--- src/rtl/serial_subtractor_nbit_pkg.sv ---
// ============================================================================
// serial_subtractor_nbit_pkg : shared state encoding and overflow helper
// Rev 1.0
// ============================================================================
`default_nettype none

package serial_subtractor_nbit_pkg;

  // 2'd3 is unreachable; the FSM decodes it as IDLE so a corrupted state recovers.
  typedef enum logic [1:0] {
    ST_IDLE  = 2'd0,
    ST_SHIFT = 2'd1,
    ST_FIN   = 2'd2,
    ST_RSVD  = 2'd3
  } state_e;

  function automatic logic sub_ovf(input logic a_msb, input logic b_msb, input logic d_msb);
    return (a_msb ^ b_msb) & (a_msb ^ d_msb);
  endfunction

endpackage

`default_nettype wire

--- src/rtl/serial_subtractor_nbit_if.sv ---
// ============================================================================
// serial_subtractor_nbit_if : start/done operand and result bundle
// Rev 1.0
// ============================================================================
`default_nettype none

interface serial_subtractor_nbit_if #(
  parameter int WIDTH = 8
);
  logic             start;
  logic [WIDTH-1:0] a;
  logic [WIDTH-1:0] b;
  logic             busy;
  logic             done;
  logic [WIDTH-1:0] d;
  logic             bout;
  logic             ovf;

  modport master (output start, a, b, input busy, done, d, bout, ovf);
  modport slave  (input start, a, b, output busy, done, d, bout, ovf);
endinterface

`default_nettype wire

--- src/rtl/serial_subtractor_nbit_full_sub.sv ---
// ============================================================================
// full_sub_one_bit : combinational one-bit full subtractor cell
// Rev 1.0
// ============================================================================
`default_nettype none

module full_sub_one_bit (
  input  wire logic a_i,
  input  wire logic b_i,
  input  wire logic bin_i,
  output logic      d_o,
  output logic      bout_o
);
  assign d_o    = a_i ^ b_i ^ bin_i;
  assign bout_o = (~a_i & b_i) | (~(a_i ^ b_i) & bin_i);
endmodule

`default_nettype wire

--- src/rtl/serial_subtractor_nbit.sv ---
// ============================================================================
// serial_subtractor_nbit : bit-serial A-B, LSB first, WIDTH+1 cycles per result
// Rev 1.0
// ============================================================================
`default_nettype none

module serial_subtractor_nbit
  import serial_subtractor_nbit_pkg::*;
#(
  parameter int WIDTH = 8
) (
  input  wire logic                  clk,
  input  wire logic                  rst_n,
  serial_subtractor_nbit_if.slave    bus
);

  localparam int CNT_W = $clog2(WIDTH);

  state_e           state_q, state_d;
  logic             accept_w;
  logic             last_w;
  logic [CNT_W-1:0] cnt_q;
  logic [WIDTH-1:0] a_sr_q, b_sr_q, d_sr_q, d_sr_d;
  logic             borrow_q;
  logic             a_msb_q, b_msb_q;
  logic [WIDTH-1:0] d_q;
  logic             bout_q, ovf_q;
  logic             cell_d_w, cell_bout_w;

  full_sub_one_bit u_cell (
    .a_i    (a_sr_q[0]),
    .b_i    (b_sr_q[0]),
    .bin_i  (borrow_q),
    .d_o    (cell_d_w),
    .bout_o (cell_bout_w)
  );

  assign last_w = (cnt_q == CNT_W'(WIDTH - 1));
  assign d_sr_d = {cell_d_w, d_sr_q[WIDTH-1:1]};

  always_ff @(posedge clk or negedge rst_n) begin
    if (!rst_n) state_q <= ST_IDLE;
    else        state_q <= state_d;
  end

  // START is only honoured outside SHIFT; IDLE, FIN and the spare code share that path.
  always_comb begin
    state_d  = ST_IDLE;
    accept_w = 1'b0;
    case (state_q)
      ST_SHIFT: state_d = last_w ? ST_FIN : ST_SHIFT;
      default: begin
        if (bus.start) begin
          accept_w = 1'b1;
          state_d  = ST_SHIFT;
        end
      end
    endcase
  end

  always_ff @(posedge clk or negedge rst_n) begin
    if (!rst_n) begin
      cnt_q    <= '0;
      a_sr_q   <= '0;
      b_sr_q   <= '0;
      d_sr_q   <= '0;
      borrow_q <= 1'b0;
      a_msb_q  <= 1'b0;
      b_msb_q  <= 1'b0;
      d_q      <= '0;
      bout_q   <= 1'b0;
      ovf_q    <= 1'b0;
    end else if (accept_w) begin
      cnt_q    <= '0;
      a_sr_q   <= bus.a;
      b_sr_q   <= bus.b;
      borrow_q <= 1'b0;
      a_msb_q  <= bus.a[WIDTH-1];
      b_msb_q  <= bus.b[WIDTH-1];
    end else if (state_q == ST_SHIFT) begin
      cnt_q    <= cnt_q + 1'b1;
      a_sr_q   <= {1'b0, a_sr_q[WIDTH-1:1]};
      b_sr_q   <= {1'b0, b_sr_q[WIDTH-1:1]};
      d_sr_q   <= d_sr_d;
      borrow_q <= cell_bout_w;
      if (last_w) begin
        d_q    <= d_sr_d;
        bout_q <= cell_bout_w;
        ovf_q  <= sub_ovf(a_msb_q, b_msb_q, cell_d_w);
      end
    end
  end

  assign bus.busy = (state_q == ST_SHIFT);
  assign bus.done = (state_q == ST_FIN);
  assign bus.d    = d_q;
  assign bus.bout = bout_q;
  assign bus.ovf  = ovf_q;

endmodule

`default_nettype wire
--- src/flat_wrapper.sv ---
// flat-port wrapper written by rule: the top's interface ports become plain ports
module serial_subtractor_nbit_flat import serial_subtractor_nbit_pkg::*;
#(
  parameter int WIDTH = 8
)
  (clk, rst_n, bus_start, bus_a, bus_b, bus_busy, bus_done, bus_d, bus_bout, bus_ovf);
  serial_subtractor_nbit_if #(.WIDTH(WIDTH)) bus_i ();
  input  wire logic clk;
  input  wire logic rst_n;
  input wire logic [$bits(bus_i.start)-1:0] bus_start;
  input wire logic [$bits(bus_i.a)-1:0] bus_a;
  input wire logic [$bits(bus_i.b)-1:0] bus_b;
  output wire logic [$bits(bus_i.busy)-1:0] bus_busy;
  output wire logic [$bits(bus_i.done)-1:0] bus_done;
  output wire logic [$bits(bus_i.d)-1:0] bus_d;
  output wire logic [$bits(bus_i.bout)-1:0] bus_bout;
  output wire logic [$bits(bus_i.ovf)-1:0] bus_ovf;
  assign bus_i.start = bus_start;
  assign bus_i.a = bus_a;
  assign bus_i.b = bus_b;
  assign bus_busy = bus_i.busy;
  assign bus_done = bus_i.done;
  assign bus_d = bus_i.d;
  assign bus_bout = bus_i.bout;
  assign bus_ovf = bus_i.ovf;
  serial_subtractor_nbit #(.WIDTH(WIDTH)) u_core (.clk(clk), .rst_n(rst_n), .bus(bus_i));
endmodule
--- config.mk ---
export PLATFORM = ihp-sg13g2
export DESIGN_NAME = serial_subtractor_nbit_flat
export DESIGN_NICKNAME = d
export VERILOG_FILES = /design/src/rtl/serial_subtractor_nbit_pkg.sv /design/src/rtl/serial_subtractor_nbit_if.sv /design/src/rtl/serial_subtractor_nbit_full_sub.sv /design/src/rtl/serial_subtractor_nbit.sv /design/src/flat_wrapper.sv
export SDC_FILE = /design/constraint.sdc
export NUM_CORES = 1
export LEC_CHECK = 0
export BUFFER_PORTS_ARGS = -buffer_cell sg13g2_buf_4
export CAP_MARGIN = 15
export CORE_ASPECT_RATIO = 0.75
export CORE_MARGIN = 20
export CORE_UTILIZATION = 25
export CTS_CLUSTER_DIAMETER = 200
export DETAILED_ROUTE_END_ITERATION = 7
export PLACE_DENSITY = 0.49
export SYNTH_ARGS = -nofsm -noshare
export SYNTH_HDL_FRONTEND = slang
export SYNTH_SLANG_ARGS = --single-unit
export TNS_END_PERCENT = 5
--- constraint.sdc ---
create_clock -name clk -period 1.4 [get_ports clk]
set_clock_uncertainty 0.1 [all_clocks]
set_input_delay 0.42 -clock clk [delete_from_list [all_inputs] [get_ports clk]]
set_output_delay 0.42 -clock clk [all_outputs]
set_load 0.05 [all_outputs]
==> metrics, run 1 <==
status=complete, no violations; Die W=172 µm; # fillers=825; Psw=1160 µW; vias=1,208; Critical Path AT=around 0.73 ns; CORE AREA=12,400 µm²; Max FO, Critical Path=4; IO Count=31; Seq cells post-synth=41; post-placement cell count=200; Crit. End Element=output port; yosys synthesis warning count=1; crit path kind=flop to output port; fin nets=~230; Starting Density=between 20% and 30%; Yosys top cell area share=61.7%; part of the power in registers=between 50% and 60%; clock buffer count from CTS=9; vias in the first global route=between 1,000 and 1,500; logic gate share of total power=31.6%; most frequent cells in the layout=41 x dfrbpq_1, 39 x buf_4, 20 x nand2_1, 19 x mux2_1, 18 x o21ai_1; Die ar.=23,900 µm²; clock sink total=41; first-pass GRT wire length=8.29 mm; part of the Yosys area used for sequential elements=about three fifths; Via density=about 5.5; Setup TNS Final=0 ns; RSZ-0062 raised after global routing=no; worst-margin pin slew=0.220 ns; CTS tree=built; Finished Layout Cells=~220; largest net degree at the start of global routing=9; antenna cell count=0; area leader, netlist=dfrbpq_1; worst skew pair latency=0.23 ns; R2R Path Start=u_core.state_q[1]; type of the tightest min-delay check=flop to flop; DP Wirelength=between 3 and 4 mm; reg2reg setup slack=0.34 ns; Tap Cells=0; Final Hold Vio Count=0; Sw Ratio=26.3%; Slew headroom=91.2%; Area contributors post-synth=dfrbpq_1 62%, mux2_1 11%, o21ai_1 5.0%; # Max-Cap Violations=0; Worst-path clk slew=0.05 ns; global route total overflow=0; fin util=between 30% and 40%; startpoint types=flop; Peak VDD IR=5.62 mV; GP Congestion=0.479; FF-to-FF End=u_core.bus.d[7]; area grow syn2layout=21.3%; Data required, critical path=slightly below 0.9 ns; DR iter-0 viols=42; Post-Syn Instances=159; Netlist Area Pre-Place=3260 µm²; Hold Path Sink=u_core.a_sr_q[5]; Global Route Usage Sum=under 10%; Mapped Avg Cell Area=between 20 and 25 µm²; final period utilization=about nine tenths; min-delay src=u_core.a_sr_q[6]; worst reg2reg path depth=5; drt pass-1 iters=2; placed inst area=~3800 µm²; CTS H-tree lvls=3; dpl ws=0.222 ns; initial antenna violation count=0; post_cts resized=0; CTS Hold Buffers Added=0; Post-CTS Setup Repair Bufs=0; final setup violation count=0; Post-Route WL=5.15 mm; Clock power frac=11.7%; power per cell area=1120 nW/µm²; DRC=0; IO buf count=30; max-fanout violation count=0; post-route cell area=3950 µm²; Clock Tree Root=buf_4; clock buffer depth=2; Pleak=0.549 µW; Routed Antenna Nets=0; syn nets=178; Netlist cell types=19; most common cell after layout, fill and taps aside=dfrbpq_1; Internal Power=3270 µW; ys flop type=dfrbpq_1; row cnt=25; wire per inst=23.5 µm; worst hold path depth=2; share of cells above drive strength 1=21.9%; Final WS setup=0.149 ns; Die H=139 µm; fmax=0.799 GHz; crit path time final=1.25 ns; Final Max Slew Viols=0
==> power by group through the flow <==
stage / clock network [µW] / registers, µW / logic (µW)
after floorplan: 0 / 2710 / 825
after global placement: 0 / 2540 / 1400
after detailed placement: 0 / 2540 / 1410
after CTS: 538 / 2520 / 1420
after global routing: 582 / 2560 / 1540
final: 516 / 2510 / 1400
==> worst max-delay path, cell delays in order, from the launching register on <==
cell and delay, ns:
dfrbpq_1 0.18, nand2b_2 0.13, inv_2 0.07, buf_4 0.14
==> state kept, by name (all words and copies together), names as in the netlist <==
register / cells
u_core.a_sr_q: 8
u_core.a_msb_q: 1
u_core.borrow_q: 1
u_core.state_q: 2
u_core.cnt_q: 3
u_core.bus.ovf: 1
u_core.bus.bout: 1
u_core.b_sr_q: 8
u_core.b_msb_q: 1
u_core.d_sr_q: 7
u_core.bus.d: 8
==> per-stage QoR <==
step	hold slack, ns	power, µW
after floorplan	0.160	3540
after global placement	0.169	3950
after detailed placement	0.168	3950
after CTS	0.181	4480
after global routing	0.200	4680
final	0.181	4430
==> Yosys cell counts (all sizes together), types with 3 or more instances <==
master,number
inv,3
xnor2,3
mux2,19
a21oi,17
buf,9
o21ai,18
nor2,5
nor2b,15
nand2,20
nand2b,5
dfrbpq,41
==> area by class of cell <==
class	instances	area, µm²	share of cell area, %
clock buffers	9	131	3.31
clock inverters	7	38.1	0.965
inverters	3	18.1	0.459
multi-input cells	106	1130	28.5
flip-flops and latches	41	2010	50.8
repair buffers	53	628	15.9
==> metal layers <==
layer	up-vias	wire length (µm)	share of wire [%]	global-route usage, %
Metal5	-	0	0	0
Metal4	0	16	0.31	0
Metal3	6	2520	49	5.86
Metal2	517	2610	51	7.01
Metal1	685	-	-	-
==> how the worst max path moves through the flow <==
stage	start	end	slack (ns)	cells past startpoint
after CTS	u_core.state_q[1]	bus_busy	0.04	3
after floorplan	u_core.state_q[1]	bus_busy	0.26	4
after detailed placement	bus_start	u_core.a_sr_q[0]	0.22	5
final	u_core.state_q[1]	bus_busy	0.15	3
after global placement	bus_start	u_core.a_sr_q[0]	0.25	6
after global routing	u_core.state_q[1]	bus_busy	0.04	3
==> kinds of logic (layout without fill, tap and decap cells) <==
kind of cell              after synthesis  count (layout)  synth area share [%]
DFF                                    41              41                  61.7
and+or+nand+nor                        47              47                  12.2
AOI/OAI and AO/OA                      37              37                  10.5
xor gates and xnor gates                3               3                  1.34
muxes                                  19              19                  10.6
buffers and inverters                  12              72                  3.73
(Power assumes the default switching activity.)
==> inputs of run 2 (changes only) <==
--- a/config.mk
+++ b/config.mk
@@ -13,6 +13,7 @@
 export CTS_CLUSTER_DIAMETER = 200
 export DETAILED_ROUTE_END_ITERATION = 7
 export PLACE_DENSITY = 0.49
+export RECOVER_POWER = 50
 export SYNTH_ARGS = -nofsm -noshare
 export SYNTH_HDL_FRONTEND = slang
 export SYNTH_SLANG_ARGS = --single-unit
==> metrics, run 2 (synthesized netlist as in run 1, its figures left out) <==
most common cell after layout, fill and taps aside=dfrbpq_1; first-pass GRT wire length=~8.3 mm; antenna cell count=0; worst reg2reg path depth=5; Die W=172 µm; Die H=139 µm; wire per inst=23.5 µm; largest net degree at the start of global routing=9; FF/Latch Area=2010 µm²; Slew headroom=90.8%; area occupied by multi-input gates=1130 µm²; IO buf count=30; final period utilization=89.4%; Setup TNS Final=0 ns; Worst path top cell family by delay=buffers and inverters; GP Congestion=0.479; status=complete, no violations; Post-CTS Setup Repair Bufs=0; placed inst area=3760 µm²; Clock Tree Root=buf_4; clock sink total=a little over 40; post-route cell area=approximately 3900 µm²; reg2reg setup slack=about 0.34 ns; R2R Path Start=u_core.state_q[1]; min-delay src=u_core.a_sr_q[6]; dpl ws=0.222 ns; DRC=0; Final Max Slew Viols=0; final setup violation count=0; Tap Cells=0; worst-margin pin slew=0.232 ns; Starting Density=26.2%; drt pass-1 iters=2; RSZ-0062 raised after global routing=no; global route total overflow=0; clock buffer depth=2; area grow syn2layout=20.9%; Peak VDD IR=5.59 mV; CTS H-tree lvls=3; Pleak=0.549 µW; clock buffer count from CTS=9; CTS Hold Buffers Added=0; vias in the first global route=1,344; crit-path max cell delay=between 0.15 and 0.2 ns; Final Hold Vio Count=0; type of the tightest min-delay check=flop to flop; Worst-path clk slew=about 0.05 ns; DR iter-0 viols=39; DP Wirelength=3.94 mm; Global Route Usage Sum=3.20%; max-fanout violation count=0; Max FO, Critical Path=4; critical path's slowest cell=dfrbpq_1; worst skew pair latency=0.23 ns; IO Count=31; Crit. End Element=output port; crit path time final=1.25 ns; post_cts resized=0; power per cell area=1120 nW/µm²; CORE AREA=12,400 µm²; Hold Path Sink=u_core.a_sr_q[5]; Routed Antenna Nets=0; crit-path cells=nand2b_2, inv_2, buf_4; fmax=0.799 GHz; # fillers=828; Post-Route WL=5.14 mm; crit path kind=flop to output port; Final WS setup=0.149 ns; worst hold slack=0.181 ns; row cnt=25; worst hold path depth=2; CP Buf/Inv Count=2; Via density=5.50; initial antenna violation count=0; startpoint types=flop; Die ar.=23,900 µm²; Critical Path AT=0.73 ns; CTS tree=built; share of cells above drive strength 1=20.5%; fin nets=233; Data required, critical path=0.88 ns; FF-to-FF End=u_core.bus.d[7]; vias=1,205; # Max-Cap Violations=0; most frequent cells in the layout=41 x dfrbpq_1, 38 x buf_4, 20 x nand2_1, 20 x buf_1, 19 x mux2_1
run 2: changes by cell type in the layout (fill, tap and decap cells not counted):
cell and delta:
buf_1 +3, buf_2 -2, buf_4 -1
run 2: cell type report:
cell class                 instances  share of cell area [%]
timing repair buffer              53                    15.7
multi-input combinational        106                    28.6
sequential                        41                    51.0
clock buffer                       9                    3.32
clock inverter                     7                   0.967
inverter                           3                   0.461
run 2: how the worst max path moves through the flow:
stage / cells past startpoint / endpoint / start
2_1_floorplan: 4 / bus_busy / u_core.state_q[1]
3_3_place_gp: 6 / u_core.a_sr_q[0] / bus_start
3_5_place_dp: 5 / u_core.a_sr_q[0] / bus_start
4_1_cts: 3 / bus_busy / u_core.state_q[1]
5_1_grt: 3 / bus_busy / u_core.state_q[1]
6_report: 3 / bus_busy / u_core.state_q[1]
run 2: power breakdown:
group	internal [µW]	switching, µW	total, µW
combinational	688	711	1400
sequential	2320	187	2510
clock	251	266	517
run 2: routing by layer:
layer | GRT usage [%] | routed length [µm] | vias up
Metal1 | - | - | 685
Metal2 | 7.01 | 2610 | 514
Metal3 | 5.86 | 2510 | 6
Metal4 | 0 | 16 | 0
Metal5 | 0 | 0 | -
run 2: worst register-to-register path, stage by stage, from the launching register on:
cell,delay (ns)
dfrbpq_1,0.18
nand2b_2,0.13
buf_1,0.10
nor3_2,0.10
buf_2,0.16
mux2_1,0.19
run 2: metrics by stage:
stage | total power [µW] | util [%] | instances
2_1_floorplan | 3540 | - | 159
3_3_place_gp | 3950 | 30.2 | 200
3_5_place_dp | 3950 | 30.2 | 200
4_1_cts | 4480 | 31.6 | 216
5_1_grt | 4680 | 31.7 | 219
6_report | 4430 | 31.7 | 219
==> inputs of run 3 (changes only) <==
--- a/config.mk
+++ b/config.mk
@@ -9,10 +9,10 @@
 export CAP_MARGIN = 15
 export CORE_ASPECT_RATIO = 0.75
 export CORE_MARGIN = 20
-export CORE_UTILIZATION = 25
+export CORE_UTILIZATION = 45
 export CTS_CLUSTER_DIAMETER = 200
 export DETAILED_ROUTE_END_ITERATION = 7
-export PLACE_DENSITY = 0.49
+export PLACE_DENSITY = 0.75
 export RECOVER_POWER = 50
 export SYNTH_ARGS = -nofsm -noshare
 export SYNTH_HDL_FRONTEND = slang
==> metrics, run 3 (synthesized netlist as in run 1, its figures left out) <==
Peak VDD IR=between 7 and 8 mV; vias in the first global route=1,372; worst skew pair latency=0.23 ns; Starting Density=48.9%; worst hold slack=0.187 ns; Pleak=roughly 0.20 µW; CTS H-tree lvls=3; # Max-Cap Violations=0; IO Count=31; wire per inst=24.5 µm; Via density=roughly 5.7; Critical Path AT=0.78 ns; Global Route Metal4 Usage=0%; power per cell area=1130 nW/µm²; most common cell after layout, fill and taps aside=dfrbpq_1; startpoint types=flop; fmax=0.769 GHz; first-pass GRT wire length=8.91 mm; Clock Tree Root=buf_4; drt pass-1 iters=4; Die ar.=15,700 µm²; Final Max Slew Viols=0; CORE AREA=6660 µm²; worst-margin pin slew=0.230 ns; global routing usage on Metal3=7.16%; max-fanout violation count=0; global route total overflow=0; fin nets=238; area grow syn2layout=22.0%; Routed Antenna Nets=0; # fillers=326; status=complete, no violations; largest net degree at the start of global routing=9; RSZ-0062 raised after global routing=no; Slew headroom=90.8%; Die W=138 µm; fin util=~60%; GRT Metal2 Usage=14.6%; final setup violation count=0; clock sink total=41; final period utilization=92.8%; Setup TNS Final=0 ns; row cnt=18; Die H=114 µm; type of the tightest min-delay check=flop to flop; Max FO, Critical Path=8; Worst-path clk slew=0.04 ns; antenna cell count=0; clock buffer depth=2; initial antenna violation count=0; DP Wirelength=4.19 mm; Tap Cells=0; DR iter-0 viols=just under 70; DRC=0; most frequent cells in the layout=41 x dfrbpq_1, 38 x buf_4, 26 x buf_1, 20 x nand2_1, 19 x mux2_1; post_cts resized=0; GP Congestion=0.477; gr busiest metal=Metal2; crit path time final=roughly 1.3 ns; clock buffer count from CTS=9; worst hold path depth=2; Data required, critical path=between 0.8 and 0.9 ns; Final Hold Vio Count=0; share of cells above drive strength 1=19.6%; Post-Route WL=around 5.5 mm; worst reg2reg path depth=5; IO buf count=30; CTS tree=built; Global Route Usage Sum=5.14%; Crit. End Element=output port; crit path kind=flop to output port; vias=1,281
## run 3: where the power goes
group | total [µW] | switching (µW) | internal, µW
Combinational | 1440 | 751 | 694
Sequential | 2540 | 211 | 2330
Clock | 522 | 271 | 251
Total | 4500 | 1230 | 3270
## run 3: per-layer routing
metal	wire length, µm	up-vias
Metal5	0	-
Metal3	2230	10
Metal4	37	0
Metal2	3220	574
Metal1	-	697
## run 3: worst max-delay path: stages, from the launching register on
cell and delay (ns):
dfrbpq_1 0.18, nand2b_2 0.13, inv_2 0.09, buf_4 0.15
## run 3: path summary, 6_finish.rpt
path | from | endpoint | slack (ns)
max | u_core.state_q[1] | bus_busy | 0.10
min | u_core.a_sr_q[4] | u_core.a_sr_q[3] | 0.19
max reg2reg | u_core.state_q[1] | u_core.bus.d[5] | 0.23
min reg2reg | u_core.a_sr_q[4] | u_core.a_sr_q[3] | 0.19
max in group asynchronous | rst_n | u_core.b_sr_q[7] | 0.25
min in group asynchronous | rst_n | u_core.borrow_q | 0.40
## run 3: cell type report
class                           instances  area [µm²]  share of cell area, %
Sequential cell                        41        2010                   50.5
Clock buffer                            9         131                   3.29
Multi-Input combinational cell        106        1130                   28.4
Timing Repair Buffer                   58         651                   16.4
Inverter                                3        18.1                  0.457
Clock inverter                          7        38.1                  0.959
## run 3: what timing repair did
item,CTS,global route
hold buffers,0,0
setup buffers,0,3
hold endpoints to repair,0,0
setup endpoints to repair,0,1
## run 3: stage by stage
step           instances  setup WS [ns]  total power, µW  cell area [µm²]
2_1_floorplan        159          0.256             3540             3260
3_3_place_gp         205          0.250             3920             3800
3_5_place_dp         205          0.229             3990             3800
4_1_cts              221         0.0141             4520             3970
5_1_grt              224         0.0234             4730             3970
6_report             224          0.100             4500             3970
